$ cat src/rtl/alu_control_seq_if.sv
// Handshake bundle between the ID-stage control unit (master) and the
// registered ALU control sequencer (slave).
interface alu_control_seq_if #(
   parameter int OP_SEL_WIDTH = 4
);
   logic                    valid_i;
   logic [2:0]              alu_op_i;
   logic [5:0]              alu_function_i;
   logic                    ready_o;
   logic [OP_SEL_WIDTH-1:0] alu_operation_o;
   logic                    op_valid_o;
   logic                    mc_start_o;
   logic                    stall_o;
   logic                    illegal_o;

   modport master (
      output valid_i, alu_op_i, alu_function_i,
      input  ready_o, alu_operation_o, op_valid_o, mc_start_o, stall_o, illegal_o
   );

   modport slave (
      input  valid_i, alu_op_i, alu_function_i,
      output ready_o, alu_operation_o, op_valid_o, mc_start_o, stall_o, illegal_o
   );
endinterface

$ cat src/rtl/alu_control_seq.sv
// Registered ALU control decoder with MULT/DIVU sequencing: decodes ALUOp/funct
// into an ALU select and holds the front end off while the mul/div unit is busy.
module alu_control_seq #(
   parameter int OP_SEL_WIDTH  = 4,
   parameter int ENABLE_MULDIV = 1,
   parameter int MULT_CYCLES   = 4,
   parameter int DIV_CYCLES    = 32
) (
   input logic              clk,
   input logic              reset,
   alu_control_seq_if.slave bus
);
   localparam int MAX_CYCLES = (MULT_CYCLES > DIV_CYCLES) ? MULT_CYCLES : DIV_CYCLES;
   localparam int CNT_W      = (MAX_CYCLES > 1) ? $clog2(MAX_CYCLES) : 1;
   localparam logic [CNT_W-1:0] MULT_LOAD = CNT_W'(MULT_CYCLES - 1);
   localparam logic [CNT_W-1:0] DIV_LOAD  = CNT_W'(DIV_CYCLES - 1);

   typedef enum logic {IDLE, BUSY} state_e;

   state_e                  state_q, state_d;
   logic [CNT_W-1:0]        cnt_q, cnt_d;
   logic [OP_SEL_WIDTH-1:0] alu_operation_q, alu_operation_d;
   logic                    op_valid_q, op_valid_d;
   logic                    mc_start_q, mc_start_d;
   logic                    stall_q, stall_d;
   logic                    illegal_q, illegal_d;

   logic [3:0]       dec_code;
   logic             dec_illegal;
   logic             dec_multi;
   logic [CNT_W-1:0] dec_load;

   // NOTE: every output of a combinational block gets a default first, so no path leaves it unassigned and infers a latch.
   always_comb begin
      dec_code    = 4'd9;
      dec_illegal = 1'b0;
      dec_multi   = 1'b0;
      dec_load    = '0;
      unique case (bus.alu_op_i)
         3'b111: begin
            case (bus.alu_function_i)
               6'b100010: dec_code = 4'd1;
               6'b100101: dec_code = 4'd2;
               6'b100000: dec_code = 4'd3;
               6'b000000: dec_code = 4'd5;
               6'b000010: dec_code = 4'd6;
               6'b100100: dec_code = 4'd7;
               6'b100111: dec_code = 4'd8;
               6'b101010: dec_code = 4'd12;
               6'b011000: begin
                  if (ENABLE_MULDIV != 0) begin
                     dec_code  = 4'd10;
                     dec_multi = 1'b1;
                     dec_load  = MULT_LOAD;
                  end else begin
                     dec_illegal = 1'b1;
                  end
               end
               6'b011011: begin
                  if (ENABLE_MULDIV != 0) begin
                     dec_code  = 4'd11;
                     dec_multi = 1'b1;
                     dec_load  = DIV_LOAD;
                  end else begin
                     dec_illegal = 1'b1;
                  end
               end
               default: dec_illegal = 1'b1;
            endcase
         end
         // I-type ops ignore funct entirely.
         3'b100:  dec_code = 4'd3;
         3'b001:  dec_code = 4'd4;
         3'b010:  dec_code = 4'd2;
         3'b011:  dec_code = 4'd7;
         default: dec_code = 4'd9;
      endcase
   end

   always_comb begin
      state_d         = state_q;
      cnt_d           = cnt_q;
      alu_operation_d = alu_operation_q;
      stall_d         = stall_q;
      op_valid_d      = 1'b0;
      mc_start_d      = 1'b0;
      illegal_d       = 1'b0;
      unique case (state_q)
         IDLE: begin
            if (bus.valid_i) begin
               alu_operation_d = OP_SEL_WIDTH'(dec_code);
               if (dec_multi) begin
                  mc_start_d = 1'b1;
                  stall_d    = 1'b1;
                  cnt_d      = dec_load;
                  state_d    = BUSY;
               end else begin
                  op_valid_d = 1'b1;
                  illegal_d  = dec_illegal;
               end
            end
         end
         BUSY: begin
            // The BUSY->IDLE edge never accepts; ready_o is low for that whole cycle.
            if (cnt_q != '0) begin
               cnt_d = cnt_q - 1'b1;
            end else begin
               op_valid_d = 1'b1;
               stall_d    = 1'b0;
               state_d    = IDLE;
            end
         end
         default: state_d = IDLE;
      endcase
   end

   // NOTE: sequential state uses non-blocking assignments so every flop samples pre-edge values.
   always_ff @(posedge clk or posedge reset) begin
      if (reset) begin
         state_q         <= IDLE;
         cnt_q           <= '0;
         alu_operation_q <= '0;
         op_valid_q      <= 1'b0;
         mc_start_q      <= 1'b0;
         stall_q         <= 1'b0;
         illegal_q       <= 1'b0;
      end else begin
         state_q         <= state_d;
         cnt_q           <= cnt_d;
         alu_operation_q <= alu_operation_d;
         op_valid_q      <= op_valid_d;
         mc_start_q      <= mc_start_d;
         stall_q         <= stall_d;
         illegal_q       <= illegal_d;
      end
   end

   assign bus.ready_o         = (state_q == IDLE);
   assign bus.alu_operation_o = alu_operation_q;
   assign bus.op_valid_o      = op_valid_q;
   assign bus.mc_start_o      = mc_start_q;
   assign bus.stall_o         = stall_q;
   assign bus.illegal_o       = illegal_q;
endmodule
$ cat src/flat_wrapper.sv
// flat-port wrapper written by rule: the top's interface ports become plain ports
module alu_control_seq_flat 
#(
   parameter int OP_SEL_WIDTH  = 4,
   parameter int ENABLE_MULDIV = 1,
   parameter int MULT_CYCLES   = 4,
   parameter int DIV_CYCLES    = 32
)
  (clk, reset, bus_valid_i, bus_alu_op_i, bus_alu_function_i, bus_ready_o, bus_alu_operation_o, bus_op_valid_o, bus_mc_start_o, bus_stall_o, bus_illegal_o);
  alu_control_seq_if #(.OP_SEL_WIDTH(OP_SEL_WIDTH)) bus_i ();
  input logic clk;
  input logic reset;
  input wire logic [$bits(bus_i.valid_i)-1:0] bus_valid_i;
  input wire logic [$bits(bus_i.alu_op_i)-1:0] bus_alu_op_i;
  input wire logic [$bits(bus_i.alu_function_i)-1:0] bus_alu_function_i;
  output wire logic [$bits(bus_i.ready_o)-1:0] bus_ready_o;
  output wire logic [$bits(bus_i.alu_operation_o)-1:0] bus_alu_operation_o;
  output wire logic [$bits(bus_i.op_valid_o)-1:0] bus_op_valid_o;
  output wire logic [$bits(bus_i.mc_start_o)-1:0] bus_mc_start_o;
  output wire logic [$bits(bus_i.stall_o)-1:0] bus_stall_o;
  output wire logic [$bits(bus_i.illegal_o)-1:0] bus_illegal_o;
  assign bus_i.valid_i = bus_valid_i;
  assign bus_i.alu_op_i = bus_alu_op_i;
  assign bus_i.alu_function_i = bus_alu_function_i;
  assign bus_ready_o = bus_i.ready_o;
  assign bus_alu_operation_o = bus_i.alu_operation_o;
  assign bus_op_valid_o = bus_i.op_valid_o;
  assign bus_mc_start_o = bus_i.mc_start_o;
  assign bus_stall_o = bus_i.stall_o;
  assign bus_illegal_o = bus_i.illegal_o;
  alu_control_seq #(.OP_SEL_WIDTH(OP_SEL_WIDTH), .ENABLE_MULDIV(ENABLE_MULDIV), .MULT_CYCLES(MULT_CYCLES), .DIV_CYCLES(DIV_CYCLES)) u_core (.clk(clk), .reset(reset), .bus(bus_i));
endmodule
$ cat config.mk
export PLATFORM = ihp-sg13g2
export DESIGN_NAME = alu_control_seq_flat
export DESIGN_NICKNAME = d
export VERILOG_FILES = /design/src/rtl/alu_control_seq_if.sv /design/src/rtl/alu_control_seq.sv /design/src/flat_wrapper.sv
export SDC_FILE = /design/constraint.sdc
export NUM_CORES = 1
export LEC_CHECK = 0
export ABC_AREA = 1
export BUFFER_PORTS_ARGS = -buffer_cell sg13g2_buf_4
export CAP_MARGIN = 20
export CORE_AREA = 20 20 83 86
export CTS_BUF_LIST = sg13g2_buf_16
export DETAILED_ROUTE_END_ITERATION = 6
export DIE_AREA = 0 0 103 106
export SKIP_LAST_GASP = 1
export SYNTH_ARGS = -nofsm -noshare
export SYNTH_HDL_FRONTEND = slang
export SYNTH_SLANG_ARGS = --single-unit
$ cat constraint.sdc
create_clock -name clk -period 1 [get_ports clk]
set_input_delay 0.25 -clock clk [delete_from_list [all_inputs] [get_ports clk]]
set_output_delay 0.25 -clock clk [all_outputs]
set_load 0.05 [all_outputs]
$ cat ihp-sg13g2_excerpts/config.mk
# Some lines of ihp-sg13g2/config.mk
# A value set with ?= is a default, which the design's own settings replace.
export DONT_USE_CELLS += \
sg13g2_lgcp_1 \
sg13g2_sighold \
sg13g2_slgcp_1 \
sg13g2_dfrbp_2
export CORE_MARGIN ?= 17.5
export PLACE_DENSITY ?= 0.65
export MIN_ROUTING_LAYER    ?= Metal2
export MAX_ROUTING_LAYER    ?= Metal5
$ cat ihp-sg13g2_excerpts/tech.lef
# Some lines of ihp-sg13g2/lef/sg13g2_tech.lef
LAYER Metal1
  TYPE ROUTING ;
  DIRECTION HORIZONTAL ;
  PITCH 0.42 ;
  WIDTH 0.16 ;
END Metal1
LAYER Metal2
  TYPE ROUTING ;
  DIRECTION VERTICAL ;
  PITCH 0.48 ;
  WIDTH 0.20 ;
END Metal2
LAYER Metal3
  TYPE ROUTING ;
  DIRECTION HORIZONTAL ;
  PITCH 0.42 ;
  WIDTH 0.20 ;
END Metal3
LAYER Metal4
  TYPE ROUTING ;
  DIRECTION VERTICAL ;
  PITCH 0.48 ;
  WIDTH 0.20 ;
END Metal4
LAYER Metal5
  TYPE ROUTING ;
  DIRECTION HORIZONTAL ;
  PITCH 0.42 ;
  WIDTH 0.20 ;
END Metal5
# Some lines of ihp-sg13g2/lef/sg13g2_stdcell.lef
SITE CoreSite
  CLASS CORE ;
  SIZE 0.48 BY 3.78 ;
END CoreSite
$ cat ihp-sg13g2_excerpts/setRC.tcl
# Some lines of ihp-sg13g2/setRC.tcl
# Resistance in kohm and capacitance in pF, per um of wire. Final timing uses extracted values instead.
set_layer_rc -layer Metal2 -resistance 2.53519E-03 -capacitance 1.69121E-04
set_layer_rc -layer Metal3 -resistance 1.54329E-03 -capacitance 1.82832E-04
set_layer_rc -layer Metal4 -resistance 6.31424E-04 -capacitance 1.66454E-04
set_layer_rc -layer Metal5 -resistance 6.84051E-04 -capacitance 8.57431E-05
set_wire_rc -signal -resistance 2.07259E-03 -capacitance 1.73072E-04
set_wire_rc -clock -resistance 2.48603E-03 -capacitance 1.44812E-04
$ cat ihp-sg13g2_excerpts/cells.lib
/* An excerpt, not the whole library; the values are those that the flow read. Cells: for some kinds
   of gate, the type with the most instances after synthesis (run 1). It also covers part of the
   worst setup path after synthesis (run 1). Some of that path's arcs have their delay table, with
   only the index points near the path's slews and loads. Further tables are examples, with their
   first few index points only. Other cells, attributes and tables are omitted. */
/* ihp-sg13g2/lib/sg13g2_stdcell_typ_1p20V_25C.lib */
library (sg13g2_stdcell_typ_1p20V_25C) {
  delay_model : table_lookup;
  capacitive_load_unit (1,pf);
  leakage_power_unit : "1pW";
  time_unit : "1ns";
  voltage_unit : "1V";
  input_threshold_pct_fall : 50;
  input_threshold_pct_rise : 50;
  nom_temperature : 25;
  nom_voltage : 1.2;
  output_threshold_pct_fall : 50;
  output_threshold_pct_rise : 50;
  slew_lower_threshold_pct_fall : 20;
  slew_lower_threshold_pct_rise : 20;
  slew_upper_threshold_pct_fall : 80;
  slew_upper_threshold_pct_rise : 80;
  operating_conditions (sg13g2_stdcell_typ_1p20V_25C) {
    process : 1;
    temperature : 25;
    voltage : 1.2;
  }
  lu_table_template (TIMING_DELAY_7x7ds1) {
    variable_1 : input_net_transition;
    variable_2 : total_output_net_capacitance;
  }
  power_lut_template (passive_POWER_7x1ds1) {
    variable_1 : input_transition_time;
  }
  cell (sg13g2_dfrbpq_1) {
    area : 48.9888;
    cell_leakage_power : 510.516;
    pin (Q) {
      direction : "output";
      function : "IQ";
      max_capacitance : 0.3;
    }
    pin (CLK) {
      direction : "input";
      capacitance : 0.00276968;
      internal_power () {
        rise_power (passive_POWER_7x1ds1) {
          index_1 ("0.0186, 0.0966");
          values ( \
            "0.0110468, 0.0106605" \
          );
        }
      }
    }
    pin (D) {
      direction : "input";
      capacitance : 0.00141962;
    }
    pin (RESET_B) {
      direction : "input";
      capacitance : 0.00508666;
    }
    ff (IQ,IQN) {
      clear : "RESET_B'";
      clocked_on : "CLK";
      next_state : "D";
    }
  }
  cell (sg13g2_inv_1) {
    area : 5.4432;
    cell_leakage_power : 63.0032;
    pin (Y) {
      direction : "output";
      function : "!(A)";
      max_capacitance : 0.3;
    }
    pin (A) {
      direction : "input";
      capacitance : 0.00286745;
    }
  }
  cell (sg13g2_nand2_1) {
    area : 7.2576;
    cell_leakage_power : 81.2456;
    pin (Y) {
      direction : "output";
      function : "!(A*B)";
      max_capacitance : 0.3;
    }
    pin (A) {
      direction : "input";
      capacitance : 0.00288593;
    }
    pin (B) {
      direction : "input";
      capacitance : 0.00297812;
    }
  }
  cell (sg13g2_nand2_2) {
    area : 10.8864;
    pin (Y) {
      direction : "output";
      function : "!(A*B)";
      max_capacitance : 0.6;
      timing () {
        related_pin : "A";
        timing_sense : negative_unate;
        timing_type : combinational;
        cell_rise (TIMING_DELAY_7x7ds1) {
          index_1 ("0.0186, 0.0966");
          index_2 ("0.001, 0.0468, 0.078");
          values ( \
            "0.0204448, 0.0866931, 0.130066", \
            "0.0389719, 0.129352, 0.17423" \
          );
        }
        cell_fall (TIMING_DELAY_7x7ds1) {
          index_1 ("0.0186, 0.0966, 0.174");
          index_2 ("0.001, 0.0468");
          values ( \
            "0.027759, 0.128487", \
            "0.0486642, 0.169885", \
            "0.0604594, 0.205843" \
          );
        }
      }
    }
    pin (A) {
      direction : "input";
      capacitance : 0.00559162;
    }
    pin (B) {
      direction : "input";
      capacitance : 0.00571313;
    }
  }
  cell (sg13g2_nand3_1) {
    area : 9.072;
    pin (Y) {
      direction : "output";
      function : "!(A*B*C)";
      max_capacitance : 0.3;
      timing () {
        related_pin : "C";
        timing_sense : negative_unate;
        timing_type : combinational;
        cell_fall (TIMING_DELAY_7x7ds1) {
          index_1 ("0.0186, 0.0966, 0.174");
          index_2 ("0.001, 0.0234, 0.039");
          values ( \
            "0.0571511, 0.192513, 0.285443", \
            "0.0828929, 0.223763, 0.317191", \
            "0.099889, 0.250183, 0.344842" \
          );
        }
      }
    }
    pin (A) {
      direction : "input";
      capacitance : 0.00287977;
    }
    pin (B) {
      direction : "input";
      capacitance : 0.00300949;
    }
    pin (C) {
      direction : "input";
      capacitance : 0.00297917;
    }
  }
  cell (sg13g2_nor2_1) {
    area : 7.2576;
    cell_leakage_power : 82.9235;
    pin (Y) {
      direction : "output";
      function : "!(A+B)";
      max_capacitance : 0.3;
    }
    pin (A) {
      direction : "input";
      capacitance : 0.00304068;
    }
    pin (B) {
      direction : "input";
      capacitance : 0.00291906;
    }
  }
  cell (sg13g2_nor3_2) {
    area : 16.3296;
    pin (Y) {
      direction : "output";
      function : "!(A+B+C)";
      max_capacitance : 0.6;
      timing () {
        related_pin : "C";
        timing_sense : negative_unate;
        timing_type : combinational;
        cell_rise (TIMING_DELAY_7x7ds1) {
          index_1 ("0.0186, 0.0966, 0.174");
          index_2 ("0.001, 0.0468, 0.078");
          values ( \
            "0.0462979, 0.253526, 0.390759", \
            "0.0695274, 0.282839, 0.420789", \
            "0.0837911, 0.313448, 0.451341" \
          );
        }
      }
    }
    pin (A) {
      direction : "input";
      capacitance : 0.00575969;
    }
    pin (B) {
      direction : "input";
      capacitance : 0.0057518;
    }
    pin (C) {
      direction : "input";
      capacitance : 0.00557185;
    }
  }
  cell (sg13g2_o21ai_1) {
    area : 9.072;
    cell_leakage_power : 126.64;
    pin (Y) {
      direction : "output";
      function : "!((A1+A2)*B1)";
      max_capacitance : 0.3;
    }
    pin (A1) {
      direction : "input";
      capacitance : 0.00337155;
    }
    pin (A2) {
      direction : "input";
      capacitance : 0.0033406;
    }
    pin (B1) {
      direction : "input";
      capacitance : 0.00320963;
    }
  }
}
* Use of the excerpt's cells after synthesis (run 1)
** Cells by type
- nand2_1 :: number 24, area 174.2 µm²
- nor2_1 :: number 23, area 166.9 µm²
- inv_1 :: number 20, area 108.9 µm²
- dfrbpq_1 :: number 14, area 685.8 µm²
- nand3_1 :: number 13, area 117.9 µm²
- o21ai_1 :: number 11, area 99.8 µm²
- nand2_2 :: number 6, area 65.3 µm²
- nor3_2 :: number 1, area 16.3 µm²
- types not in the excerpt (9) :: number 19, area 208.6 µm²
- all cells :: number 131, area 1643.8 µm²

* Worst setup path after synthesis (run 1), arc by arc
OpenSTA, ideal clock, no wires.
** Start of the path
- Kind :: input port to flip-flop
- Input arrival :: 0.2500 ns
** Arcs
- nand3_1 :: pins C to Y, transitions rise to fall, input transition 0.0000 ns, fanout 4, load capacitance 0.0144 pF, arc delay 0.1311 ns, output arrival 0.3811 ns
- nor3_2 :: pins C to Y, transitions fall to rise, input transition 0.1389 ns, fanout 4, load capacitance 0.0149 pF, arc delay 0.1447 ns, output arrival 0.5258 ns
- nand2_2 :: pins A to Y, transitions rise to fall, input transition 0.1425 ns, fanout 2, load capacitance 0.0083 pF, arc delay 0.0773 ns, output arrival 0.6031 ns
- nand2_2 :: pins A to Y, transitions fall to rise, input transition 0.0577 ns, fanout 9, load capacitance 0.0301 pF, arc delay 0.0795 ns, output arrival 0.6826 ns
- nand2_2 :: pins A to Y, transitions rise to fall, input transition 0.0794 ns, fanout 2, load capacitance 0.0086 pF, arc delay 0.0635 ns, output arrival 0.7460 ns
- nand2_2 :: pins A to Y, transitions fall to rise, input transition 0.0484 ns, fanout 1, load capacitance 0.0057 pF, arc delay 0.0352 ns, output arrival 0.7813 ns
- nand2_2 :: pins A to Y, transitions rise to fall, input transition 0.0296 ns, fanout 1, load capacitance 0.0014 pF, arc delay 0.0317 ns, output arrival 0.8130 ns
** End of the path
- Data arrival time :: 0.8130 ns
- Required time :: 0.8795 ns
- Setup slack :: 0.0665 ns

==> metrics.csv, run 1 <==
stage,metric,value,unit
logic_synthesis,ys_seq_area_share,41.72,%
drt,ant_nets,0,
place,dp_hpwl,2507,µm
cts,cts_tree,built,
logic_synthesis,synth_top_area_cell,dfrbpq_1,
drt,metal2_length,1714,µm
cts,clock_sinks,14,
floorplan,fp.dieW,103,µm
worst_setup_path,crit_path_end,u_core.cnt_q[1]$_DFFE_PP0P_,
min_path,min_path_type,flop to flop,
timing,period_share,94.09,%
place,dpl_worst_slack,-0.07611,ns
power,pwr-share-comb,12.1,%
run_status,status,"complete, no violations",
logic_synthesis,synth-main-ff-cell,dfrbpq_1,
logic_synthesis,synth_compound_area_share,8.055,%
place,gp_congestion,0.4901,
drt,top_layer,Metal4,
timing,fin_skew,0.001586,ns
min_path,hold_start,u_core.cnt_q[1]$_DFFE_PP0P_,
global_route,grt_overflow,0,
floorplan,die_h,106,µm
drt,drt_iter0_drc,24,
drt,vias,930,
cts,hold_buffers,0,
power,clkPwrFrac,37.4,%
cells_and_area,diodes,0,
worst_setup_path,cp_max_fo,8,
global_route,grt_pass1_vias,931,
timing,drv_fanout,0,
power,internal_power,1.302,mW
cts,clk_path_buf_depth,2,
logic_synthesis,ys_top_cells_by_area,"dfrbpq_1, nand2_1, nor2_1, nand3_1, inv_1",
power,p_total,1.569,mW
place,port_buffers,20,
power,p_leak,107.0,nW
power,power_density,691.8,nW/µm²
logic_synthesis,syn-num-nets,143,
cts,clock_latency,0.12,ns
worst_setup_path,start_kind,flop,
timing,max_freq,1063,MHz
worst_setup_path,end_kind,flop,
logic_synthesis,synth_top_area_share,41.72,%
cells_and_area,finalNetCount,192,
cells_and_area,final_layout_size_suffix_gt1_share,21.91,%
drt,drt_first_pass_iters,4,
drt,drc,0,
cts,numCtsBuffers,3,
logic_synthesis,ys_types,17,
floorplan,start_util,43.56,%
global_route,grt_pass1_wl,4960,µm
drt,wire_per_inst,16.93,µm
timing,worst_pin_slew,0.1832,ns
worst_setup_path,r2r_slack,0.06,ns
global_route,grt_max_degree,9,
floorplan,boundaryPins,21,
timing,finalHoldViolCount,0,
logic_synthesis,synthSimpleGateAreaFrac,41.83,%
power,p_seq_share,50.5,%
timing,layout_setup_ws,0.05911,ns
cts,path_clk_slew,0.02,ns
drt,wl_metal4,23,µm
cells_and_area,register_area,685.8,µm²
worst_setup_path,worstPathRequired,1.01,ns
logic_synthesis,avgSynthCellArea,12.55,µm²
power,p_sw_share,16.98,%
flow_run,drv_cap,0,
logic_synthesis,synth-warning-count,1,
global_route,antenna_found_initial,0,
timing,period_needed,0.9409,ns
cts,htreeDepth,1,
worst_setup_path,reg2reg_depth,7,
worst_setup_path,r2r_start,u_core.cnt_q[1]$_DFFE_PP0P_,
drt,wl,3013,µm
cells_and_area,area_growth,37.97,%
floorplan,num_tap_cells,0,
logic_synthesis,netlist_area,1644,µm²
drt,metal3WireLength,1275,µm
power,peakVddDrop,4.779,mV
logic_synthesis,synth_xor_area_share,1.766,%
power,p_sw,266.3,µW
logic_synthesis,synth_comb_area_leader,simple AND/OR/NAND/NOR gates,
floorplan,core_area,3774,µm²
cells_and_area,multi_input_area,867.3,µm²
cts,cts-root-buf,buf_16,
timing,report.final.slew_viol_count,0,
logic_synthesis,synthMuxAreaShare,0,%
timing,slew_headroom,92.69,%
drt,routed_via_density,5.225,
worst_setup_path,path_class,flop to flop,
global_route,track_usage,3.978,%
worst_setup_path,r2r_end,u_core.cnt_q[1]$_DFFE_PP0P_,
floorplan,fp.dieArea,10920,µm²
logic_synthesis,ys_ff_latch,14,
cells_and_area,num-fill-cells,222,
worst_setup_path,crit_path_start,u_core.cnt_q[1]$_DFFE_PP0P_,
worst_setup_path,worstPathArrival,0.95,ns
logic_synthesis,synthCells,131,
timing,setup_viol,0,
floorplan,num_rows,16,
==> cell families after synthesis <==
kind of cell,after synthesis
xor gates and xnor gates,2
AOI/OAI and AO/OA,14
DFF,14
buffers and inverters,20
and+or+nand+nor,81
==> flip-flops by register name (all words and copies together), names as in the netlist <==
| signal | cells |
|---|---|
| u_core.cnt_q | 5 |
| u_core.bus.mc_start_o | 1 |
| u_core.bus.op_valid_o | 1 |
| u_core.state_q | 1 |
| u_core.bus.stall_o | 1 |
| u_core.bus.alu_operation_o | 4 |
| u_core.bus.illegal_o | 1 |
==> final cells by class <==
type / instances / area share (%)
inverter: 20 / 4.880
clock buffer: 3 / 6.000
timing repair buffer: 44 / 20.64
multi-input combinational: 97 / 38.24
sequential: 14 / 30.24
==> synthesized netlist by cell type (2+ instances only) <==
cell type	number
xnor2_1	2
nand2_1	24
nor3_1	2
o21ai_1	11
nand2_2	6
nor2_1	23
nand3_1	13
nand2b_1	4
inv_1	20
dfrbpq_1	14
nor2b_1	2
nand3b_1	5
==> metrics by stage <==
stage / util [%] / cells / hold WS, ns / TNS, ns / area (µm²)
floorplan: - / 131 / 0.2776 / 0 / 1644
finish: 60.10 / 178 / 0.2973 / 0 / 2268
global placement: 55.38 / 172 / 0.2869 / -0.2952 / 2090
detailed placement: 55.38 / 172 / 0.2926 / -0.3379 / 2090
CTS: 58.99 / 175 / 0.2987 / 0 / 2226
global route: 60.10 / 178 / 0.3096 / -0.02390 / 2268
==> critical path: stages (launching register included) <==
cell	delay (ns)
dfrbpq_1	0.18
nor2_2	0.09
nand2_2	0.08
o21ai_1	0.13
nand2_2	0.13
buf_1	0.10
o21ai_1	0.05
nand2_2	0.06
==> placed cells by master (no fill, tap or decap) <==
| cell type | count |
|---|---|
| nand3_1 | 13 |
| buf_1 | 22 |
| a21oi_1 | 1 |
| nor2b_1 | 2 |
| a21o_1 | 1 |
| nand2_2 | 9 |
| inv_2 | 1 |
| xnor2_1 | 2 |
| nor3_1 | 2 |
| nor3_2 | 1 |
| buf_16 | 3 |
| nand3b_1 | 5 |
| buf_2 | 2 |
| o21ai_1 | 11 |
| buf_4 | 20 |
| nor2_2 | 3 |
| nor2_1 | 21 |
| nand2b_1 | 4 |
| dfrbpq_1 | 14 |
| a22oi_1 | 1 |
| inv_1 | 19 |
| nand2_1 | 21 |
==> metal layers <==
layer,up-vias,track usage (%)
Metal3,8,6.188
Metal4,0,0
Metal2,404,10.34
Metal5,-,0
Metal1,518,-
==> how the worst min path moves through the flow <==
stage / end / slack [ns] / cells after the start
detailed placement: u_core.cnt_q[1]$_DFFE_PP0P_ / 0.29 / 2
global route: u_core.cnt_q[1]$_DFFE_PP0P_ / 0.31 / 2
floorplan: u_core.cnt_q[4]$_DFFE_PP0P_ / 0.28 / 2
finish: u_core.cnt_q[1]$_DFFE_PP0P_ / 0.30 / 2
CTS: u_core.cnt_q[1]$_DFFE_PP0P_ / 0.30 / 2
global placement: u_core.cnt_q[1]$_DFFE_PP0P_ / 0.29 / 2
==> what timing repair did <==
| action | in CTS | in global routing |
|---|---|---|
| setup buffers | 0 | 3 |
| setup endpoints to repair | 0 | 9 |
| resized for setup | 0 | 6 |
==> power by group through the flow <==
| stage | Sequential, mW | Combinational, mW | Clock [mW] |
|---|---|---|---|
| floorplan | 0.832 | 0.0669 | 0 |
| global placement | 0.797 | 0.183 | 0 |
| detailed placement | 0.798 | 0.185 | 0 |
| CTS | 0.793 | 0.186 | 0.590 |
| global route | 0.794 | 0.206 | 0.606 |
| finish | 0.792 | 0.189 | 0.587 |
No activity file was read; power rests on OpenSTA's default activity.
==> inputs of run 2 (changes only) <==
--- a/config.mk
+++ b/config.mk
@@ -8,10 +8,13 @@
 export ABC_AREA = 1
 export BUFFER_PORTS_ARGS = -buffer_cell sg13g2_buf_4
 export CAP_MARGIN = 20
-export CORE_AREA = 20 20 83 86
+export CELL_PAD_IN_SITES_DETAIL_PLACEMENT = 0
+export CELL_PAD_IN_SITES_GLOBAL_PLACEMENT = 1
+export CORE_AREA = 20 20 85 88
 export CTS_BUF_LIST = sg13g2_buf_16
 export DETAILED_ROUTE_END_ITERATION = 6
-export DIE_AREA = 0 0 103 106
+export DIE_AREA = 0 0 105 108
+export PLACE_DENSITY_LB_ADDON = 0.1
 export SKIP_LAST_GASP = 1
 export SYNTH_ARGS = -nofsm -noshare
 export SYNTH_HDL_FRONTEND = slang
==> run 2 against run 1 <==
Net effect: flip-flop and latch count unchanged; global-route usage grew 0.18 points; setup slack worse by 0.013 ns; first-iteration DRC count up 100%; highest routed layer unchanged; critical path type is now input pin to flop; clock skew decreased by 0.00088 ns; clock power about the same; critical endpoint is now u_core.cnt_q[4]$_DFFE_PP0P_; largest power group unchanged; largest cell class unchanged; maximum frequency shrank 1.4%; hold slack hardly changed; non-clock buffer count up 6; count of clock-buffer cells in the layout unchanged; design area is 6.2% higher.
==> metrics.csv, run 2 (synthesis results as in run 1) <==
stage,metric,value,unit,change
timing,worst_pin_slew,0.1894,ns,was 0.1832 ns
place,gp_congestion,0.5118,,was 0.4901
floorplan,num_rows,17,,was 16
timing,finalHoldViolCount,0,,unchanged
timing,fin_skew,0.0007062,ns,was 0.001586 ns
timing,period_needed,0.9541,ns,was 0.9409 ns
cts,clk_path_buf_depth,2,,unchanged
cells_and_area,final_cell_mix,"buf_1, inv_1, nor2_1, nand2_1, buf_4",,"was buf_1, nor2_1, nand2_1"
worst_setup_path,start_kind,input pin,,was flop
global_route,antenna_found_initial,0,,unchanged
timing,report.final.slew_viol_count,0,,unchanged
floorplan,die_h,108,µm,was 106 µm
cells_and_area,finalInstanceArea,2410,µm²,was 2268 µm²
worst_setup_path,cp_max_fo,8,,unchanged
global_route,track_usage,4.162,%,was 3.978%
cts,clock_latency,0.12,ns,about the same
cts,cts-root-buf,buf_16,,unchanged
cells_and_area,diodes,0,,unchanged
global_route,grt_pass1_wl,5270,µm,was 4960 µm
cts,clock_sinks,14,,unchanged
power,peakVddDrop,2.107,mV,was 4.779 mV
drt,wire_per_inst,17.16,µm,was 16.93 µm
timing,setup_viol,0,,unchanged
timing,rsz0062_at_grt,true,,
place,place_area,2114,µm²,was 2090 µm²
cells_and_area,top_register,u_core.cnt_q,,unchanged
global_route,grt_pass1_vias,959,,was 931
worst_setup_path,reg2reg_depth,6,,was 7
worst_setup_path,end_kind,flop,,unchanged
floorplan,fp.dieW,105,µm,was 103 µm
place,dpl_worst_slack,-0.07873,ns,was -0.07611 ns
cts,cts_tree,built,,unchanged
drt,vias,943,,was 930
cells_and_area,finalCoreUtilization,57.86,%,was 60.10%
floorplan,start_util,39.48,%,was 43.56%
flow_run,drv_cap,0,,unchanged
run_status,status,"complete, no violations",,unchanged
cells_and_area,finalNetCount,198,,was 192
global_route,grt_max_degree,9,,unchanged
global_route,grt_overflow,0,,unchanged
power,power_density,661.5,nW/µm²,was 691.8 nW/µm²
place,dp_hpwl,2513,µm,was 2507 µm
drt,drt_first_pass_iters,4,,unchanged
place,port_buffers,20,,unchanged
timing,period_share,95.41,%,was 94.09%
floorplan,boundaryPins,21,,unchanged
cts,numCtsBuffers,3,,unchanged
worst_setup_path,worstPathArrival,0.95,ns,about the same
worst_setup_path,path_class,input pin to flop,,was flop to flop
drt,drt_iter0_drc,49,,was 24
cells_and_area,final_layout_size_suffix_gt1_share,25.00,%,was 21.91%
floorplan,core_area,4164,µm²,was 3774 µm²
timing,slew_headroom,92.45,%,was 92.69%
timing,whs,0.2975,ns,was 0.2973 ns
cells_and_area,largest_reg_flops,5,,unchanged
power,p_leak,127.5,nW,was 107.0 nW
floorplan,num_tap_cells,0,,unchanged
cts,htreeDepth,1,,unchanged
timing,max_freq,1048,MHz,was 1063 MHz
cts,path_clk_slew,0.02,ns,about the same
cells_and_area,final_common_cell,buf_1,,unchanged
min_path,whs_path_depth,2,,unchanged
drt,ant_nets,0,,unchanged
min_path,min_path_type,flop to flop,,unchanged
drt,drc,0,,unchanged
timing,drv_fanout,0,,unchanged
worst_setup_path,worstPathRequired,1.00,ns,was 1.01 ns
drt,wl,3157,µm,was 3013 µm
cts,hold_buffers,0,,unchanged
drt,routed_via_density,5.125,,was 5.225
cells_and_area,area_growth,46.58,%,was 37.97%
floorplan,fp.dieArea,11340,µm²,was 10920 µm²
timing,layout_setup_ws,0.04594,ns,was 0.05911 ns
==> run 2: cell count changes in the layout (fill, tap and decap cells not counted) <==
cell      before  now
dfrbpq_1      14   12
buf_4         20   17
nor2_1        21   19
nand2_1       21   19
buf_2          2    1
nand2_2        9   11
dfrbpq_2       0    2
buf_16         3    4
buf_1         22   27
nor2_2         3    5
buf_8          0    4
==> run 2: timing repair <==
action,in CTS,in global routing
pin swaps,1,10
hold endpoints to repair,0,0
setup buffers,1,7
gates resized for setup,1,16
setup endpoints to repair,3,9
==> run 2: stage by stage <==
step | TNS (ns) | total power [mW] | cells
floorplan | 0 | 0.8991 | 131
global route | -0.05524 | 1.648 | 184
global placement | -0.5041 | 0.9852 | 173
CTS | 0 | 1.582 | 177
finish | 0 | 1.594 | 184
detailed placement | -0.6275 | 0.9865 | 173
==> run 2: area by class of cell <==
cell class	instances	area, µm²
multi-input combinational	97	881.8
sequential	14	689.5
timing repair buffer	50	591.5
clock buffer	3	136.1
inverter	20	110.7
fill	235	1755
==> run 2: final timing paths <==
path	from	endpoint	slack [ns]
max	bus_alu_op_i[0]	u_core.cnt_q[4]$_DFFE_PP0P_	0.05
min	u_core.bus.alu_operation_o[2]$_DFFE_PP0P_	u_core.bus.alu_operation_o[2]$_DFFE_PP0P_	0.30
max reg2reg	u_core.cnt_q[1]$_DFFE_PP0P_	u_core.cnt_q[3]$_DFFE_PP0P_	0.07
min reg2reg	u_core.bus.alu_operation_o[2]$_DFFE_PP0P_	u_core.bus.alu_operation_o[2]$_DFFE_PP0P_	0.30
max in group asynchronous	reset	u_core.cnt_q[0]$_DFFE_PP0P_	0.40
min in group asynchronous	reset	u_core.bus.illegal_o$_DFF_PP0_	0.48
==> run 2: worst max-delay path, stage by stage <==
cell and delay [ns]:
buf_16 0.05, nand3_1 0.14, nor3_2 0.16, nand2_2 0.08, nand2_2 0.08, buf_1 0.10
nand2_2 0.05, o21ai_1 0.04
==> run 2: layer usage <==
layer,GRT usage (%),vias to the layer above,wire length [µm]
Metal2,10.12,395,1687
Metal3,6.865,15,1386
Metal1,-,533,-
Metal5,0,-,0
Metal4,0,0,83
==> run 2: power by group <==
| part | switching (mW) | internal (mW) | total [mW] |
|---|---|---|---|
| clock | 0.153 | 0.437 | 0.590 |
| combinational | 0.111 | 0.0999 | 0.211 |
| sequential | 0.00845 | 0.785 | 0.793 |
| total | 0.272 | 1.32 | 1.59 |
==> inputs of run 3 (changes only) <==
--- a/config.mk
+++ b/config.mk
@@ -14,7 +14,8 @@
 export CTS_BUF_LIST = sg13g2_buf_16
 export DETAILED_ROUTE_END_ITERATION = 6
 export DIE_AREA = 0 0 105 108
-export PLACE_DENSITY_LB_ADDON = 0.1
+export MAX_ROUTING_LAYER = Metal4
+export PLACE_DENSITY = 0.9
 export SKIP_LAST_GASP = 1
 export SYNTH_ARGS = -nofsm -noshare
 export SYNTH_HDL_FRONTEND = slang
==> run 3 against run 2 <==
Net effect: largest power group unchanged; maximum frequency is 2.0% higher; critical path depth increased by 1; non-clock buffer count down 4; power down 1.0%; first-iteration DRC count grew 10%; clock skew is essentially flat; critical endpoint is now u_core.cnt_q[1]$_DFFE_PP0P_; via count increased by 1.7%; register-to-register slack about the same; critical path type unchanged; design area is 2.3% lower; clock power fell by 1%; die area stayed put; sequential power is essentially flat; largest cell class unchanged.
==> metrics.csv, run 3 (synthesis results as in run 1) <==
stage,metric,value,unit,change
worst_setup_path,cpPeakStageDelay,0.16,ns,about the same
global_route,grt_overflow,0,,unchanged
cells_and_area,finalCoreUtilization,56.56,%,was 57.86%
worst_setup_path,path_class,input pin to flop,,unchanged
cts,cts_tree,built,,unchanged
floorplan,fp.dieW,105,µm,unchanged
timing,period_share,93.54,%,was 95.41%
cts,clk_path_buf_depth,2,,unchanged
place,port_buffers,20,,unchanged
floorplan,boundaryPins,21,,unchanged
worst_setup_path,crit_path_frequent_cell,nand2_2,,unchanged
drt,metal3WireLength,1383,µm,was 1386 µm
drt,drc,0,,unchanged
cells_and_area,diodes,0,,unchanged
floorplan,num_rows,17,,unchanged
drt,ant_nets,0,,unchanged
worst_setup_path,end_kind,flop,,unchanged
timing,report.final.slew_viol_count,0,,unchanged
drt,metal2_length,1768,µm,was 1687 µm
cells_and_area,final_layout_size_suffix_gt1_share,23.89,%,was 25.00%
drt,drt_iter0_drc,54,,was 49
drt,wire_per_inst,17.95,µm,was 17.16 µm
timing,slew_headroom,93.60,%,was 92.45%
timing,setup_viol,0,,unchanged
worst_setup_path,cp_max_fo,4,,was 8
power,power_density,669.8,nW/µm²,was 661.5 nW/µm²
timing,whs,0.2954,ns,was 0.2975 ns
cells_and_area,final_cell_mix,"buf_1, nand2_1, inv_1, nor2_1, buf_4",,"was buf_1, inv_1, nor2_1, nand2_1, buf_4"
cells_and_area,top_register,u_core.cnt_q,,unchanged
place,place_area,2121,µm²,was 2114 µm²
run_status,status,"complete, no violations",,unchanged
global_route,grt_pass1_wl,5184,µm,was 5270 µm
global_route,grt_pass1_vias,926,,was 959
global_route,grt_max_degree,9,,unchanged
timing,worst_pin_slew,0.1604,ns,was 0.1894 ns
place,dp_hpwl,2686,µm,was 2513 µm
drt,routed_via_density,5.328,,was 5.125
timing,layout_setup_ws,0.06455,ns,was 0.04594 ns
worst_setup_path,crit_family,simple AND/OR/NAND/NOR gates,,unchanged
drt,wl,3231,µm,was 3157 µm
flow_run,drv_cap,0,,unchanged
cts,htreeDepth,1,,unchanged
worst_setup_path,path_buf_inv,2,,unchanged
floorplan,start_util,39.48,%,unchanged
cts,hold_buffers,0,,unchanged
place,dpl_worst_slack,-0.1139,ns,was -0.07873 ns
global_route,track_usage,5.450,%,was 4.162%
cells_and_area,final_common_cell,buf_1,,unchanged
power,p_leak,128.2,nW,was 127.5 nW
drt,wl_metal4,80,µm,was 83 µm
floorplan,die_h,108,µm,unchanged
floorplan,num_tap_cells,0,,unchanged
cells_and_area,finalInstanceArea,2355,µm²,was 2410 µm²
cells_and_area,area_growth,43.27,%,was 46.58%
cts,numCtsBuffers,3,,unchanged
cts,clock_latency,0.12,ns,about the same
timing,drv_fanout,0,,unchanged
place,numPlacedInstances,174,,was 173
cells_and_area,largest_reg_flops,5,,unchanged
cells_and_area,finalNetCount,194,,was 198
global_route,antenna_found_initial,0,,unchanged
cts,clock_sinks,14,,unchanged
min_path,min_path_type,flop to flop,,unchanged
cells_and_area,instances_no_fill,180,,was 184
worst_setup_path,crit_path_top_delay_cell,nor3_2,,unchanged
timing,period_needed,0.9354,ns,was 0.9541 ns
floorplan,core_area,4164,µm²,unchanged
drt,drt_first_pass_iters,4,,unchanged
place,gp_congestion,0.6080,,was 0.5118
cts,path_clk_slew,0.02,ns,about the same
timing,max_freq,1069,MHz,was 1048 MHz
worst_setup_path,path_cells,buf_8 > nand3_1 > nor3_2 > nand2_2 > nand2_2 > buf_8 > nand2_2 > nand2_2 > nand2_2,,was buf_16 > nand3_1 > nor3_2 > nand2_2 > nand2_2 > buf_1 > nand2_2 > o21ai_1
timing,finalHoldViolCount,0,,unchanged
floorplan,fp.dieArea,11340,µm²,unchanged
cts,cts-root-buf,buf_16,,unchanged
worst_setup_path,start_kind,input pin,,unchanged
power,peakVddDrop,1.855,mV,was 2.107 mV
drt,vias,959,,was 943
worst_setup_path,worstPathArrival,0.94,ns,was 0.95 ns
worst_setup_path,worstPathRequired,1.01,ns,was 1.00 ns
timing,fin_skew,0.0009858,ns,was 0.0007062 ns
[run 3: cell types whose count changed in the layout (fill, tap and decap cells not counted), sizes merged]
| cell | previous run | this run |
|---|---|---|
| buf | 53 | 49 |
[run 3: through the flow]
| stage | power, mW | setup TNS (ns) |
|---|---|---|
| 2_1_floorplan | 0.8991 | 0 |
| 3_3_place_gp | 0.9815 | -0.3761 |
| 3_5_place_dp | 0.9862 | -0.7143 |
| 4_1_cts | 1.573 | 0 |
| 5_1_grt | 1.617 | -0.004022 |
| 6_report | 1.577 | 0 |
[run 3: final timing paths]
kind / depth (start not counted) / slack [ns] / to / from
worst min register to register: 2 / 0.30 / u_core.cnt_q[1]$_DFFE_PP0P_ / u_core.cnt_q[1]$_DFFE_PP0P_
worst min-delay path: 2 / 0.30 / u_core.cnt_q[1]$_DFFE_PP0P_ / u_core.cnt_q[1]$_DFFE_PP0P_
worst max register to register: 7 / 0.08 / u_core.cnt_q[1]$_DFFE_PP0P_ / u_core.cnt_q[0]$_DFFE_PP0P_
min in group asynchronous: 3 / 0.51 / u_core.bus.stall_o$_DFFE_PP0P_ / reset
worst max-delay path: 9 / 0.06 / u_core.cnt_q[1]$_DFFE_PP0P_ / bus_alu_op_i[0]
max in group asynchronous: 3 / 0.44 / u_core.bus.alu_operation_o[3]$_DFFE_PP0P_ / reset
[run 3: tightest hold or removal path, delay by kind of cell (launching register included)]
kind / cells / cell delay (ns)
flops: 1 / 0.19
simple gates: 2 / 0.07
[run 3: cell type report]
cell class,count,area [µm²]
multi-input combinational,97,881.8
sequential,14,685.8
timing repair buffer,46,540.7
inverter,20,110.7
clock buffer,3,136.1
fill,247,1809
[run 3: power by group]
| part | switching [mW] | internal [mW] |
|---|---|---|
| clock network | 0.148 | 0.437 |
| logic | 0.111 | 0.0893 |
| registers | 0.00901 | 0.784 |
| total | 0.268 | 1.31 |
[run 3: per-layer routing]
| metal | global-route usage [%] | share of wire (%) |
|---|---|---|
| Metal2 | 10.20 | 55 |
| Metal4 | 0 | 2.5 |
| Metal3 | 5.991 | 43 |
| Metal5 | - | 0 |
[run 3: timing repair]
| action | 4_1_cts | 5_1_grt |
|---|---|---|
| setup endpoints to repair | 0 | 11 |
| resized for setup | 0 | 13 |
| setup buffers | 0 | 3 |
